$ cat config.mk
export PLATFORM = ihp-sg13g2
export DESIGN_NAME = fifo_rd_streamer
export DESIGN_NICKNAME = d
export VERILOG_FILES = /design/src/rtl/fifo_rd_streamer.sv
export SDC_FILE = /design/constraint.sdc
export NUM_CORES = 1
export LEC_CHECK = 0
export ABC_CLOCK_PERIOD_IN_PS = 1300
export BUFFER_PORTS_ARGS = -buffer_cell sg13g2_buf_2
export CORE_UTILIZATION = 54
export CTS_CLUSTER_SIZE = 6
export DETAILED_ROUTE_END_ITERATION = 8
export GPL_ROUTABILITY_DRIVEN = 0
export PLACE_DENSITY = 0.83
export SETUP_SLACK_MARGIN = 0.3
export SLEW_MARGIN = 0
export SYNTH_ARGS = -nofsm -noshare
export SYNTH_HDL_FRONTEND = slang
export SYNTH_SLANG_ARGS = --single-unit
$ cat constraint.sdc
create_clock -name rclk -period 1.3 [get_ports rclk]
set_input_delay 0.195 -clock rclk [delete_from_list [all_inputs] [get_ports rclk]]
set_output_delay 0.195 -clock rclk [all_outputs]
set_load 0.005 [all_outputs]
$ cat src/rtl/fifo_rd_streamer.sv
// fifo_rd_streamer
// Read-side drain controller for the async FIFO, running in the read clock
// domain. It pops words from the FIFO read port and presents them as a
// valid/ready stream. A 2-entry output buffer absorbs the FIFO's one-cycle
// read latency, so back-pressure never loses or duplicates a word. A flush
// mode discards buffered and FIFO data. A wrapping counter tracks the number
// of delivered words.
//
// Ports
//   rclk       read-domain clock, rising edge
//   rrst_n     asynchronous active-low reset
//   empty      FIFO empty flag (rclk domain)
//   fifo_data  FIFO data_out, valid the cycle after r_en was sampled high
//   r_en       FIFO read enable (combinational)
//   m_data     stream data (head of output buffer)
//   m_valid    stream valid
//   m_ready    downstream ready
//   flush      request to discard buffered and FIFO data (level)
//   flush_busy high while flushing
//   rd_count   delivered-word count, wraps modulo 2^CNT_W
module fifo_rd_streamer #(
  parameter int WIDTH = 8,
  parameter int CNT_W = 16
) (
  input  logic             rclk,
  input  logic             rrst_n,
  input  logic             empty,
  input  logic [WIDTH-1:0] fifo_data,
  output logic             r_en,
  output logic [WIDTH-1:0] m_data,
  output logic             m_valid,
  input  logic             m_ready,
  input  logic             flush,
  output logic             flush_busy,
  output logic [CNT_W-1:0] rd_count
);

  typedef enum logic [0:0] {
    ST_RUN   = 1'b0,
    ST_FLUSH = 1'b1
  } state_t;

  state_t           state_r;
  logic [1:0]       count_r;      // words held in the output buffer (0..2)
  logic             inflight_r;   // a FIFO read issued last cycle lands now
  logic [WIDTH-1:0] buf0_r;       // head entry
  logic [WIDTH-1:0] buf1_r;       // second entry
  logic             flush_busy_r;
  logic [CNT_W-1:0] rd_count_r;

  logic             pop_s;
  logic [1:0]       occ_s;

  assign m_valid    = (count_r != 2'd0);
  assign m_data     = buf0_r;
  assign flush_busy = flush_busy_r;
  assign rd_count   = rd_count_r;
  assign pop_s      = m_valid && m_ready;

  // Read enable: in RUN only request when the buffer still has room for the
  // word after accounting for the in-flight read and this cycle's pop, so
  // count+inflight can never exceed 2. In FLUSH just drain whatever is there.
  always_comb begin
    occ_s = count_r + {1'b0, inflight_r} - {1'b0, pop_s};
    r_en  = 1'b0;
    if (!rrst_n) begin
      r_en = 1'b0;
    end else if (empty) begin
      r_en = 1'b0;
    end else if (state_r == ST_FLUSH) begin
      r_en = 1'b1;
    end else if (occ_s < 2'd2) begin
      r_en = 1'b1;
    end else begin
      r_en = 1'b0;
    end
  end

  // Control FSM, output buffer and delivered-word counter.
  always_ff @(posedge rclk or negedge rrst_n) begin
    if (!rrst_n) begin
      state_r      <= ST_RUN;
      count_r      <= 2'd0;
      inflight_r   <= 1'b0;
      buf0_r       <= '0;
      buf1_r       <= '0;
      flush_busy_r <= 1'b0;
      rd_count_r   <= '0;
    end else begin
      inflight_r <= r_en;
      case (state_r)
        ST_RUN: begin
          if (pop_s) begin
            rd_count_r <= rd_count_r + CNT_W'(1);
          end
          if (flush) begin
            // A pop in the flush cycle still completes; everything else,
            // including a word in flight, is dropped.
            state_r      <= ST_FLUSH;
            count_r      <= 2'd0;
            flush_busy_r <= 1'b1;
          end else begin
            case ({inflight_r, pop_s})
              2'b10: begin
                if (count_r == 2'd0) begin
                  buf0_r <= fifo_data;
                end else begin
                  buf1_r <= fifo_data;
                end
                count_r <= count_r + 2'd1;
              end
              2'b01: begin
                buf0_r  <= buf1_r;
                count_r <= count_r - 2'd1;
              end
              2'b11: begin
                // Capture and pop together: occupancy unchanged, head advances.
                if (count_r == 2'd1) begin
                  buf0_r <= fifo_data;
                end else begin
                  buf0_r <= buf1_r;
                  buf1_r <= fifo_data;
                end
              end
              default: begin
                count_r <= count_r;
              end
            endcase
          end
        end
        ST_FLUSH: begin
          // Captured data is ignored; leave once nothing is left to read.
          if (empty && !inflight_r) begin
            state_r      <= ST_RUN;
            flush_busy_r <= 1'b0;
          end
        end
        default: begin
          state_r      <= ST_RUN;
          count_r      <= 2'd0;
          flush_busy_r <= 1'b0;
        end
      endcase
    end
  end

endmodule

======== Word level (Yosys, flattened, before mapping) ========
Index checks and enable logic that the tools add are counted.
storage, ports and cells
  register bits after elaboration ......... 37
  latch bits .............................. 0
  RAM bits ................................ 0
  memory bits (read-only) ................. 0
  input bits .............................. 13
  output and inout port bits .............. 27
  logic and storage cells ................. 55
  memories ................................ 0
operators by class
  add/sub/neg operators ................... 5
  $mul .................................... 0
  div/mod/pow operators ................... 0
  order comparisons ....................... 1
  equal/unequal tests ..................... 9
  shift operators ......................... 0
  muxes and demuxes ....................... 18
  bitwise gates (word level) .............. 2
  reduce and logical (&&, ||, !) cells .... 13
operators by type and width
  operator                 count
  $mux W8                  4
  $pmux W8 S3              1
  $add A16 B1 Y16 const B  1
  $pmux W8 S2              1
  $mux W1                  8
  $ne A2 B2 Y1 const B     4
  $reduce_and A2 Y1        3
  $reduce_bool A3 Y1       2
  $reduce_and A5 Y1        1
  $eq A2 B1 Y1 const B     2
  $eq A2 B2 Y1 const B     2
  $pmux W1 S2              2
  $pmux W2 S2              1
  $reduce_and A4 Y1        1
  $reduce_bool A2 Y1       2
  $add A2 B1 Y2            1
  $add A2 B1 Y2 const B    1
  $logic_and A1 B1 Y1      2
  $logic_not A2 Y1         1
  $lt A2 B2 Y1 const B     1
  $mux W2                  1
  $ne A2 B1 Y1 const B     1
  $not A1 Y1               2
  $sub A2 B1 Y2            1
  2 further kinds          2

======== Longest topological paths before layout ========
Gate-level depths: netlist (run 1).
  depth after elaboration ................. 8
  mapped depth ............................ 7
  mapped depth without buffers ............ 4

======== Worst setup path after synthesis (run 1) ========
Ideal clock, no wire load.
  kind .................................... flip-flop to flip-flop
  start ................................... register count_r[0]
  end ..................................... register buf1_r[0]
  library setup time ...................... 0.122 ns
  arrival time ............................ 0.930 ns
  required time ........................... 1.178 ns
  setup slack ............................. 0.248 ns
  cell stages (with the launch flop) ...... 6
  buffers on the path ..................... 1
  clock period less this slack ............ 1.052 ns
  path through ............................ dfrbpq_1 buf_8 nor2b_2 nor2_1 nor4_2 mux2_1
between the ends
  longest elaborated chain between the ends .. 5
  elaborated cells between the ends (all ways) .. 11
  classes of those cells .................. eq/ne (5); mux (1); reduce/logical (5)
ends and longest elaborated chain
  what                                                          line  RTL
  start, declared                                               44    logic [1:0] count_r;
  start signal, assigned                                        110   count_r <= count_r + 2'd1;
  start signal, assigned                                        114   count_r <= count_r - 2'd1;
  start signal, assigned                                        126   count_r <= count_r;
  $reduce_bool A2 Y1                                            54    assign m_valid = (count_r != 2'd0);
  $logic_and A1 B1 Y1                                           58    assign pop_s = m_valid && m_ready;
  $eq A2 B2 Y1                                                  103   case ({inflight_r, pop_s})
  $ne A2 B2 Y1 (no line) or $reduce_bool A2 Y1 (tied branches)  --
  $reduce_and A5 Y1 (no line)                                   --
  end signal, assigned                                          108   buf1_r <= fifo_data;
  end signal, assigned                                          122   buf1_r <= fifo_data;
  end, declared                                                 47    logic [WIDTH-1:0] buf1_r;
Several ways; a longest one is shown, not always the timed one.
A chain may end at the register's enable or synchronous reset.

======== Final worst setup path (run 1) ========
  start ................................... register inflight_r
  end ..................................... output port r_en
between the ends
  longest elaborated chain between the ends .. 7
ends and longest elaborated chain
  what                    line  RTL
  start, declared         45    logic inflight_r;
  start signal, assigned  90    inflight_r <= r_en;
  $add A2 B1 Y2           64    occ_s = count_r + {1'b0, inflight_r} - {1'b0, pop_s};
  $sub A2 B1 Y2           64
  $lt A2 B2 Y1            72    end else if (occ_s < 2'd2) begin
  $mux W1                 72
  $mux W1                 70    end else if (state_r == ST_FLUSH) begin
  $mux W1                 68    end else if (empty) begin
  $mux W1                 66    if (!rrst_n) begin
  end, declared           29    output logic r_en,
Every way passes these cells.

==> flow_metrics.tcl, run 1 <==
set metrics [dict create \
    rr_endpoint "m_data[3]" \
    placed_area_um2 3540 \
    grt_max_degree 9 \
    rows 19 \
    crit_fanout 4 \
    syn_inst 145 \
    layout.nets 223 \
    drtIter0Drc 54 \
    layout_min_cycle_time_ps 1140 \
    leakage_nw 127 \
    drv_slew 0 \
    syn_area_um2 3190 \
    cts_tree "done" \
    cp_data_arrival_time_ps 940 \
    r2r_setup_slack_ps 250 \
    ys_ff_latch 37 \
    die_h_um 112 \
    drv_fanout 0 \
    ioPinCount 40 \
    p_per_area_nw_per_um2 883 \
    ff2ff_path_depth 6 \
    n_tap_cell 0 \
    hold_class "in2reg" \
    dieArea_um2 12500 \
    cts-buffers-inserted 9 \
    ant_nets 0 \
    cts_sinks 37 \
    avgSynthCellArea_um2 22.0 \
    place.detailed.hpwl_um 4120 \
    grt_pass1_wl_um 8620 \
    slew_headroom 0.908 \
    cap_violations 0 \
    initial_core_util 0.583 \
    grt_overflow 0 \
    rsz0062_at_grt "true" \
    grt_pass1_vias 1297 \
    worstPathRequired_ps 1110 \
    max-vdd-ir-drop_v 0.00666 \
    drc 0 \
    clk_pin_slew_worst_paths_ps 40 \
    htree_num_levels 3 \
    clk_path_buf_depth 2 \
    outcome "finished clean" \
    final_common_cell "buf_2" \
    critPathKind "reg2out" \
    holdPathEnd "inflight_r" \
    worstHoldStart "empty" \
    yosysSeqAreaShare 0.568 \
    die_x_um 112 \
    wl_um 5530 \
    synth.yosys.warnings 1 \
    num_vias 1248 \
    critPathLaunchType "flop" \
    antenna_cells 0 \
    pre_cts_ws_ps 146 \
    cp-end-kind "output port" \
    cts_hold_buf 0 \
    finalSetupTns_ps 0 \
    io_buffers 39 \
    via_per_inst 5.80 \
    area_delta_synth_final_pct 22.3 \
    avgRoutedWirePerCell_um 25.7 \
    cts-root-buf "buf_4" \
    worst_clock_skew_ps 6.04 \
    setup_viol 0 \
    hold_violations 0 \
    clkLatencyLatePin_ps 220 \
    grt_usage 0.0634 \
    clock.fmax_mhz 880 \
    layout_setup_ws_ps 164 \
    dr.pass1.iters 4 \
    synth_fp_nets 158 \
    hold_path_depth 2 \
    final_layout_size_suffix_gt1_frac 0.372 \
    synth.distinct_cells 29 \
    stdcell_area_um2 3910 \
    antenna_found_initial 0 \
    final_cell_mix "buf_2 (41), dfrbpq_1 (27), mux2_1 (24), buf_1 (18), xnor2_1 (14)" \
    r2r-start "inflight_r" \
    worst_slew_pin_slew_ps 230 \
    finalCritPeriodShare 0.874 \
    fp.coreArea_um2 5480 \
]
timing repair:
item	CTS	global route
resized for setup	17	8
setup buffers	5	5
pin swaps	3	6
endpoints found under the hold margin	0	0
setup endpoints to repair	23	24
per-stage QoR:
step | cells | power [mW] | util | hold WS [ps]
after global routing | 215 | 3.62 | 0.713 | 100
after global placement | 189 | 2.77 | 0.646 | 268
after CTS | 210 | 3.45 | 0.700 | 99.4
after floorplan | 145 | 2.61 | - | 265
final | 215 | 3.45 | 0.713 | 107
after detailed placement | 189 | 2.82 | 0.646 | 278
worst max path at each step:
stage	start	endpoint	slack [ps]	cells past startpoint
after detailed placement	m_ready	rd_count[10]	150	5
after floorplan	count_r[0]	buf1_r[0]	250	5
after global placement	m_ready	rd_count[10]	210	5
final	inflight_r	r_en	160	5
after global routing	inflight_r	r_en	110	5
after CTS	inflight_r	r_en	180	5
routing by layer:
metal,wire length [um],global-route usage,share of wire,up-vias
Metal1,-,-,-,669
Metal4,98,0.000385,0.018,0
Metal2,3340,0.178,0.60,554
Metal5,0,0,0,-
Metal3,2090,0.0870,0.38,25
worst max-delay path, stage by stage, from the launching register on:
cell and delay (ps):
dfrbpq_2 210, nand2b_2 110, a21oi_2 60, nor4_2 200, nor3_2 60, buf_2 80
cell type report:
type                            instances  area (um^2)
Fill cell                             237         1570
Timing Repair Buffer                   60          573
Multi-Input combinational cell         97         1300
Sequential cell                        37         1830
Clock buffer                           13          160
Clock inverter                          3         16.3
Inverter                                5         27.2
synthesized netlist by cell type:
master	count	area share
nor4_2	2	0.014
nand4_1	5	0.017
nand2_2	1	0.0034
buf_4	2	0.0091
mux2_1	24	0.14
nor2b_2	1	0.0040
a21oi_1	2	0.0057
a22oi_1	2	0.0068
xnor2_1	14	0.064
nor2_1	5	0.011
mux2_2	2	0.013
buf_8	2	0.015
and2_1	3	0.0085
dfrbpq_1	37	0.57
nor2b_1	4	0.011
inv_1	5	0.0085
o21ai_1	5	0.014
and3_1	1	0.0040
buf_1	1	0.0023
and4_2	2	0.010
nand2_1	9	0.020
or2_1	1	0.0028
and4_1	2	0.0091
nor3_1	3	0.0085
buf_2	1	0.0028
nand2b_1	2	0.0057
nor4_1	1	0.0034
nand3_1	3	0.0085
xor2_1	3	0.014
state kept, by name (all words and copies together) (netlist names):
| name | count |
|---|---|
| flush_busy | 1 |
| inflight_r | 1 |
| count_r | 2 |
| rd_count | 16 |
| state_r | 1 |
| buf1_r | 8 |
| m_data | 8 |
report_power, final:
part / switching [mW] / internal [mW] / total [mW]
Sequential: 0.125 / 2.00 / 2.12
Clock: 0.259 / 0.295 / 0.554
Combinational: 0.312 / 0.464 / 0.775
Total: 0.696 / 2.76 / 3.45
logic make-up after synthesis:
logic type | count (synthesis) | synth area share
muxes | 26 | 0.149
AOI/OAI and AO/OA | 9 | 0.0267
and+or+nand+nor | 45 | 0.142
xor gates and xnor gates | 17 | 0.0773
DFF | 37 | 0.568
buffers and inverters | 11 | 0.0375
No activity file was read; power rests on OpenSTA's default activity.
==> run 2, diff against run 1 <==
--- a/config.mk
+++ b/config.mk
@@ -5,15 +5,17 @@
 export SDC_FILE = /design/constraint.sdc
 export NUM_CORES = 1
 export LEC_CHECK = 0
+export ABC_AREA = 1
 export ABC_CLOCK_PERIOD_IN_PS = 1300
 export BUFFER_PORTS_ARGS = -buffer_cell sg13g2_buf_2
-export CORE_UTILIZATION = 54
+export CORE_UTILIZATION = 53
 export CTS_CLUSTER_SIZE = 6
 export DETAILED_ROUTE_END_ITERATION = 8
 export GPL_ROUTABILITY_DRIVEN = 0
-export PLACE_DENSITY = 0.83
+export PLACE_DENSITY = 0.82
 export SETUP_SLACK_MARGIN = 0.3
 export SLEW_MARGIN = 0
 export SYNTH_ARGS = -nofsm -noshare
 export SYNTH_HDL_FRONTEND = slang
 export SYNTH_SLANG_ARGS = --single-unit
+export TNS_END_PERCENT = 10
==> flow_metrics.tcl, run 2 <==
set metrics [dict create \
    grt_pass1_vias 1491 \
    drv_fanout 0 \
    layout_setup_ws_ps -97.5 \
    synth_comb_area_leader "simple AND/OR/NAND/NOR gates" \
    cts-root-buf "buf_4" \
    io_buffers 39 \
    cap_violations 0 \
    htree_num_levels 3 \
    synthXorXnorAreaFrac 0.0630 \
    final_common_cell "buf_2" \
    max-vdd-ir-drop_v 0.00535 \
    antenna_cells 0 \
    drv_slew 0 \
    cp-end-kind "flop" \
    grt_pass1_wl_um 9910 \
    crit_buf_inv 8 \
    clock.fmax_mhz 716 \
    ioPinCount 40 \
    dr.pass1.iters 4 \
    synth.distinct_cells 23 \
    worst_slew_pin_slew_ps 588 \
    p_total_mw 3.59 \
    leakage_nw 119 \
    outcome "complete, but fails checks" \
    synth_common_cells "dfrbpq_1 (37), inv_1 (22), nand2_1 (15)" \
    critPathTopFamily "buffers and inverters" \
    worst_clock_skew_ps 4.21 \
    placed_area_um2 3470 \
    stdcell_area_um2 3940 \
    ff2ff_path_depth 15 \
    antenna_found_initial 0 \
    cp_data_arrival_time_ps 1500 \
    dieArea_um2 12100 \
    yosysSeqAreaShare 0.605 \
    drtIter0Drc 93 \
    cts_sinks 37 \
    hold_slack_ps 184 \
    max_stage_delay_ps 190 \
    area_delta_synth_final_pct 31.7 \
    synth_compound_area_frac 0.0847 \
    muxShareOfSynthArea 0.0485 \
    fill_cells 222 \
    fp.coreArea_um2 5380 \
    path_cells "nor2_2 > inv_2 > nand2_2 > buf_8 > xnor2_1 > nor2b_1 > nor2b_2 > nor3_2 > nor3_2 > buf_1 > buf_1 > buf_1 > buf_1 > buf_1 > buf_1" \
    ant_nets 0 \
    n_tap_cell 0 \
    crit_slowest_cell "dfrbpq_2" \
    crit_top_cell "buf_1" \
    r2r_setup_slack_ps -100 \
    drc 0 \
    pre_cts_ws_ps -38.1 \
    ys_ff_latch 37 \
    initial_core_util 0.557 \
    clkLatencyLatePin_ps 220 \
    final_cell_mix "buf_2 (47), dfrbpq_1 (35), buf_1 (25), inv_1 (24), nand2_1 (12)" \
    clk_pin_slew_worst_paths_ps 40 \
    die_x_um 110 \
    die_h_um 110 \
    synth.yosys.warnings 1 \
    cts_tree "done" \
    slew_headroom 0.765 \
    rsz0062_at_grt "true" \
    syn_area_um2 3000 \
    rows 19 \
    worstPathRequired_ps 1410 \
    synth_fp_nets 174 \
    cts-buffers-inserted 9 \
    grt_usage 0.0755 \
    synth_top_cell_area_share 0.605 \
    finalSetupTns_ps -253 \
    hold_path_depth 3 \
    grt_overflow 0 \
    num_vias 1412 \
    synth_area_leaders "dfrbpq_1 (61%), mux2_1 (4.8%), inv_1 (4.0%)" \
    clk_path_buf_depth 2 \
    place.detailed.hpwl_um 4440 \
    violations "setup timing" \
    layout_min_cycle_time_ps 1400 \
    synthSimpleGateAreaFrac 0.149 \
    largest_reg_flops 16 \
    finish.utilization 0.733 \
    dp.cells 216 \
    avgSynthCellArea_um2 18.6 \
    crit_fanout 3 \
    avgRoutedWirePerCell_um 24.8 \
    finalCritPeriodShare 1.07 \
    final_layout_size_suffix_gt1_frac 0.355 \
    critPathKind "reg2reg" \
    p_per_area_nw_per_um2 910 \
    synthFlopType "dfrbpq_1" \
    layout.nets 260 \
    via_per_inst 5.69 \
    worst-path-stages 15 \
    critPathLaunchType "flop" \
    grt_max_degree 9 \
    fin_cells 248 \
    wl_um 6150 \
    hold_class "in2reg" \
    setup_viol 13 \
    synth_most_common_cell "dfrbpq_1" \
    hold_violations 0 \
    syn_inst 161 \
    yosys.area.top_type "dfrbpq_1" \
]
-- run 2: cell types whose count changed after synthesis, sizes merged, moves of 3 or more --
cell	before	now
a22oi	2	8
nor4	3	0
buf	6	2
inv	5	24
xnor2	14	8
a21oi	2	13
mux2	26	8
and4	4	0
nand2	10	16
nor2	5	12
-- run 2: power by group --
part	total (mW)	internal, mW	switching [mW]
combinational	0.964	0.503	0.461
clock	0.518	0.260	0.258
sequential	2.11	1.99	0.115
total	3.59	2.75	0.834
-- run 2: cell type report --
type	count	area, um^2	area share
multi-input combinational	98	1120	0.283
clock inverter	3	16.3	0.00414
inverter	24	140	0.0354
clock buffer	9	131	0.0331
sequential	37	1820	0.460
timing repair buffer	77	726	0.184
-- run 2: worst reg2reg max path, stage delays in order (launching register included) --
cell,delay [ps]
dfrbpq_2,190
nor2_2,40
inv_2,40
nand2_2,60
buf_8,80
xnor2_1,110
nor2b_1,100
nor2b_2,130
nor3_2,50
nor3_2,90
buf_1,100
buf_1,70
buf_1,60
buf_1,60
buf_1,60
buf_1,60
-- run 2: kinds of logic (layout without fill, tap and decap cells) --
kind of cell	Yosys count	count (layout)
flops	37	37
compound gates	26	26
simple gates	51	51
mux	8	8
buf+inv	26	113
xor+xnor	13	13
-- run 2: what timing repair did --
action	CTS	global route
setup endpoints to repair	31	35
gates resized for setup	22	15
hold buffers	0	0
setup buffers	18	2
pin swaps	15	17
-- run 2: final timing paths --
| kind | from | to |
|---|---|---|
| min in group asynchronous | rrst_n | count_r[1] |
| max in group asynchronous | rrst_n | rd_count[6] |
| max reg2reg | count_r[0] | inflight_r |
| min reg2reg | rd_count[15] | rd_count[15] |
| max | count_r[0] | inflight_r |
| min | flush | flush_busy |
-- run 2: layer usage --
metal,track usage,part of all wire,wire length [um]
Metal2,0.213,0.59,3610
Metal3,0.102,0.37,2270
Metal4,0.00238,0.043,262
Metal5,0,0,0
==> run 3, diff against run 2 <==
--- a/config.mk
+++ b/config.mk
@@ -6,7 +6,7 @@
 export NUM_CORES = 1
 export LEC_CHECK = 0
 export ABC_AREA = 1
-export ABC_CLOCK_PERIOD_IN_PS = 1300
+export ABC_CLOCK_PERIOD_IN_PS = 1400
 export BUFFER_PORTS_ARGS = -buffer_cell sg13g2_buf_2
 export CORE_UTILIZATION = 53
 export CTS_CLUSTER_SIZE = 6
==> constraint.sdc (replaced) <==
create_clock -name rclk -period 1.4 [get_ports rclk]
set_input_delay 0.21 -clock rclk [delete_from_list [all_inputs] [get_ports rclk]]
set_output_delay 0.21 -clock rclk [all_outputs]
set_load 0.005 [all_outputs]
==> flow_metrics.tcl, run 3 (synthesis gave the netlist of run 2 again) <==
set metrics [dict create \
    initial_core_util 0.557 \
    cts_tree "done" \
    hold_violations 0 \
    die_h_um 110 \
    cp_data_arrival_time_ps 1240 \
    antenna_found_initial 0 \
    rr_endpoint "count_r[1]" \
    die_x_um 110 \
    hold_class "in2async" \
    avgRoutedWirePerCell_um 22.3 \
    violations "setup timing" \
    cts_sinks 37 \
    layout_min_cycle_time_ps 1450 \
    fp.coreArea_um2 5380 \
    layout.nets 264 \
    drtIter0Drc 83 \
    clkLatencyLatePin_ps 220 \
    fin_cells 252 \
    critPathLaunchType "flop" \
    critPathKind "reg2out" \
    ant_nets 0 \
    final_common_cell "buf_2" \
    drc 0 \
    final_layout_size_suffix_gt1_frac 0.294 \
    grt_max_degree 9 \
    cp-end-kind "output port" \
    ioPinCount 40 \
    max-vdd-ir-drop_v 0.00398 \
    cts-root-buf "buf_4" \
    grt_usage 0.0669 \
    wl_um 5630 \
    largest_reg_flops 16 \
    setup_viol 4 \
    antenna_cells 0 \
    cts-buffers-inserted 9 \
    layout_setup_ws_ps -46.3 \
    place.detailed.hpwl_um 4060 \
    num_vias 1382 \
    worst_slew_pin_slew_ps 575 \
    p_per_area_nw_per_um2 838 \
    rows 19 \
    finalSetupTns_ps -114 \
    io_buffers 39 \
    p_total_mw 3.22 \
    area_delta_synth_final_pct 28.5 \
    final_cell_mix "buf_2 (46), dfrbpq_1 (35), buf_1 (34), inv_1 (24)" \
    outcome "complete, but fails checks" \
    cap_violations 0 \
    crit_fanout 4 \
    worstPathRequired_ps 1190 \
    dp.cells 211 \
    worst_clock_skew_ps 5.02 \
    fill_cells 253 \
    drv_slew 0 \
    ff2ff_path_depth 15 \
    grt_pass1_vias 1398 \
    htree_num_levels 3 \
    finalCritPeriodShare 1.03 \
    finish.utilization 0.716 \
    rsz0062_at_grt "true" \
    cts_hold_buf 0 \
    grt_overflow 0 \
    r2r_setup_slack_ps -40 \
    dr.pass1.iters 4 \
    r2r-start "count_r[0]" \
    leakage_nw 119 \
    dieArea_um2 12100 \
    clk_pin_slew_worst_paths_ps 40 \
    n_tap_cell 0 \
    slew_headroom 0.771 \
    clk_path_buf_depth 2 \
    clock.fmax_mhz 691 \
    via_per_inst 5.48 \
    drv_fanout 0 \
    grt_pass1_wl_um 8850 \
]
==> run 3: cell count changes in the layout (fill, tap and decap cells not counted), sizes merged <==
cell / before / now
buf: 86 / 90
==> run 3: per-layer routing <==
| metal | wire length (um) | share of wire | up-vias | GRT usage |
|---|---|---|---|---|
| Metal1 | - | - | 738 | - |
| Metal2 | 3260 | 0.58 | 605 | 0.184 |
| Metal3 | 2130 | 0.38 | 39 | 0.0907 |
| Metal4 | 240 | 0.043 | 0 | 0.00554 |
| Metal5 | 0 | 0 | - | 0 |
==> run 3: cell type report <==
class	count	area, um^2	area share
flip-flops and latches	37	1820	0.472
clock buffers	9	131	0.0339
multi-input cells	98	1070	0.278
inverters	24	136	0.0354
clock inverters	3	16.3	0.00424
repair buffers	81	679	0.176
==> run 3: worst max path at each step <==
| stage | slack (ps) | startpoint | end |
|---|---|---|---|
| 3_3_place_gp | 120 | count_r[0] | buf1_r[4] |
| 3_5_place_dp | 30 | count_r[1] | rd_count[15] |
| 2_1_floorplan | 60 | count_r[0] | rd_count[15] |
| 5_1_grt | -170 | count_r[0] | r_en |
| 6_report | -50 | count_r[0] | r_en |
| 4_1_cts | 20 | count_r[1] | r_en |
==> run 3: what timing repair did <==
| item | 4_1_cts | 5_1_grt |
|---|---|---|
| gates resized for setup | 2 | 17 |
| hold endpoints to repair | 0 | 0 |
| gates cloned | 0 | 0 |
| pin swaps | 5 | 12 |
| endpoints found under the setup margin | 18 | 32 |
| setup buffers | 22 | 7 |
==> run 3: power breakdown <==
part | total (mW) | switching (mW) | internal [mW]
Sequential | 1.98 | 0.128 | 1.85
Combinational | 0.772 | 0.365 | 0.407
Clock | 0.475 | 0.233 | 0.242
Total | 3.22 | 0.726 | 2.50
==> run 3: worst max-delay path, stage by stage (launching register included) <==
cell	delay [ps]
dfrbpq_2	190
nor2_2	40
inv_2	40
nand2_2	80
xnor2_1	120
nor2b_1	150
nor2b_1	170
nor3_2	60
nor3_2	80
buf_2	100
==> run 3: stage by stage <==
| stage | setup slack, ps | cell area (um^2) | hold slack (ps) |
|---|---|---|---|
| 3_3_place_gp | 119 | 3430 | 270 |
| 3_5_place_dp | 25.7 | 3430 | 284 |
| 4_1_cts | 22.5 | 3740 | 185 |
| 5_1_grt | -169 | 3850 | 166 |
| 2_1_floorplan | 56.6 | 3000 | 268 |
| 6_report | -46.3 | 3850 | 191 |
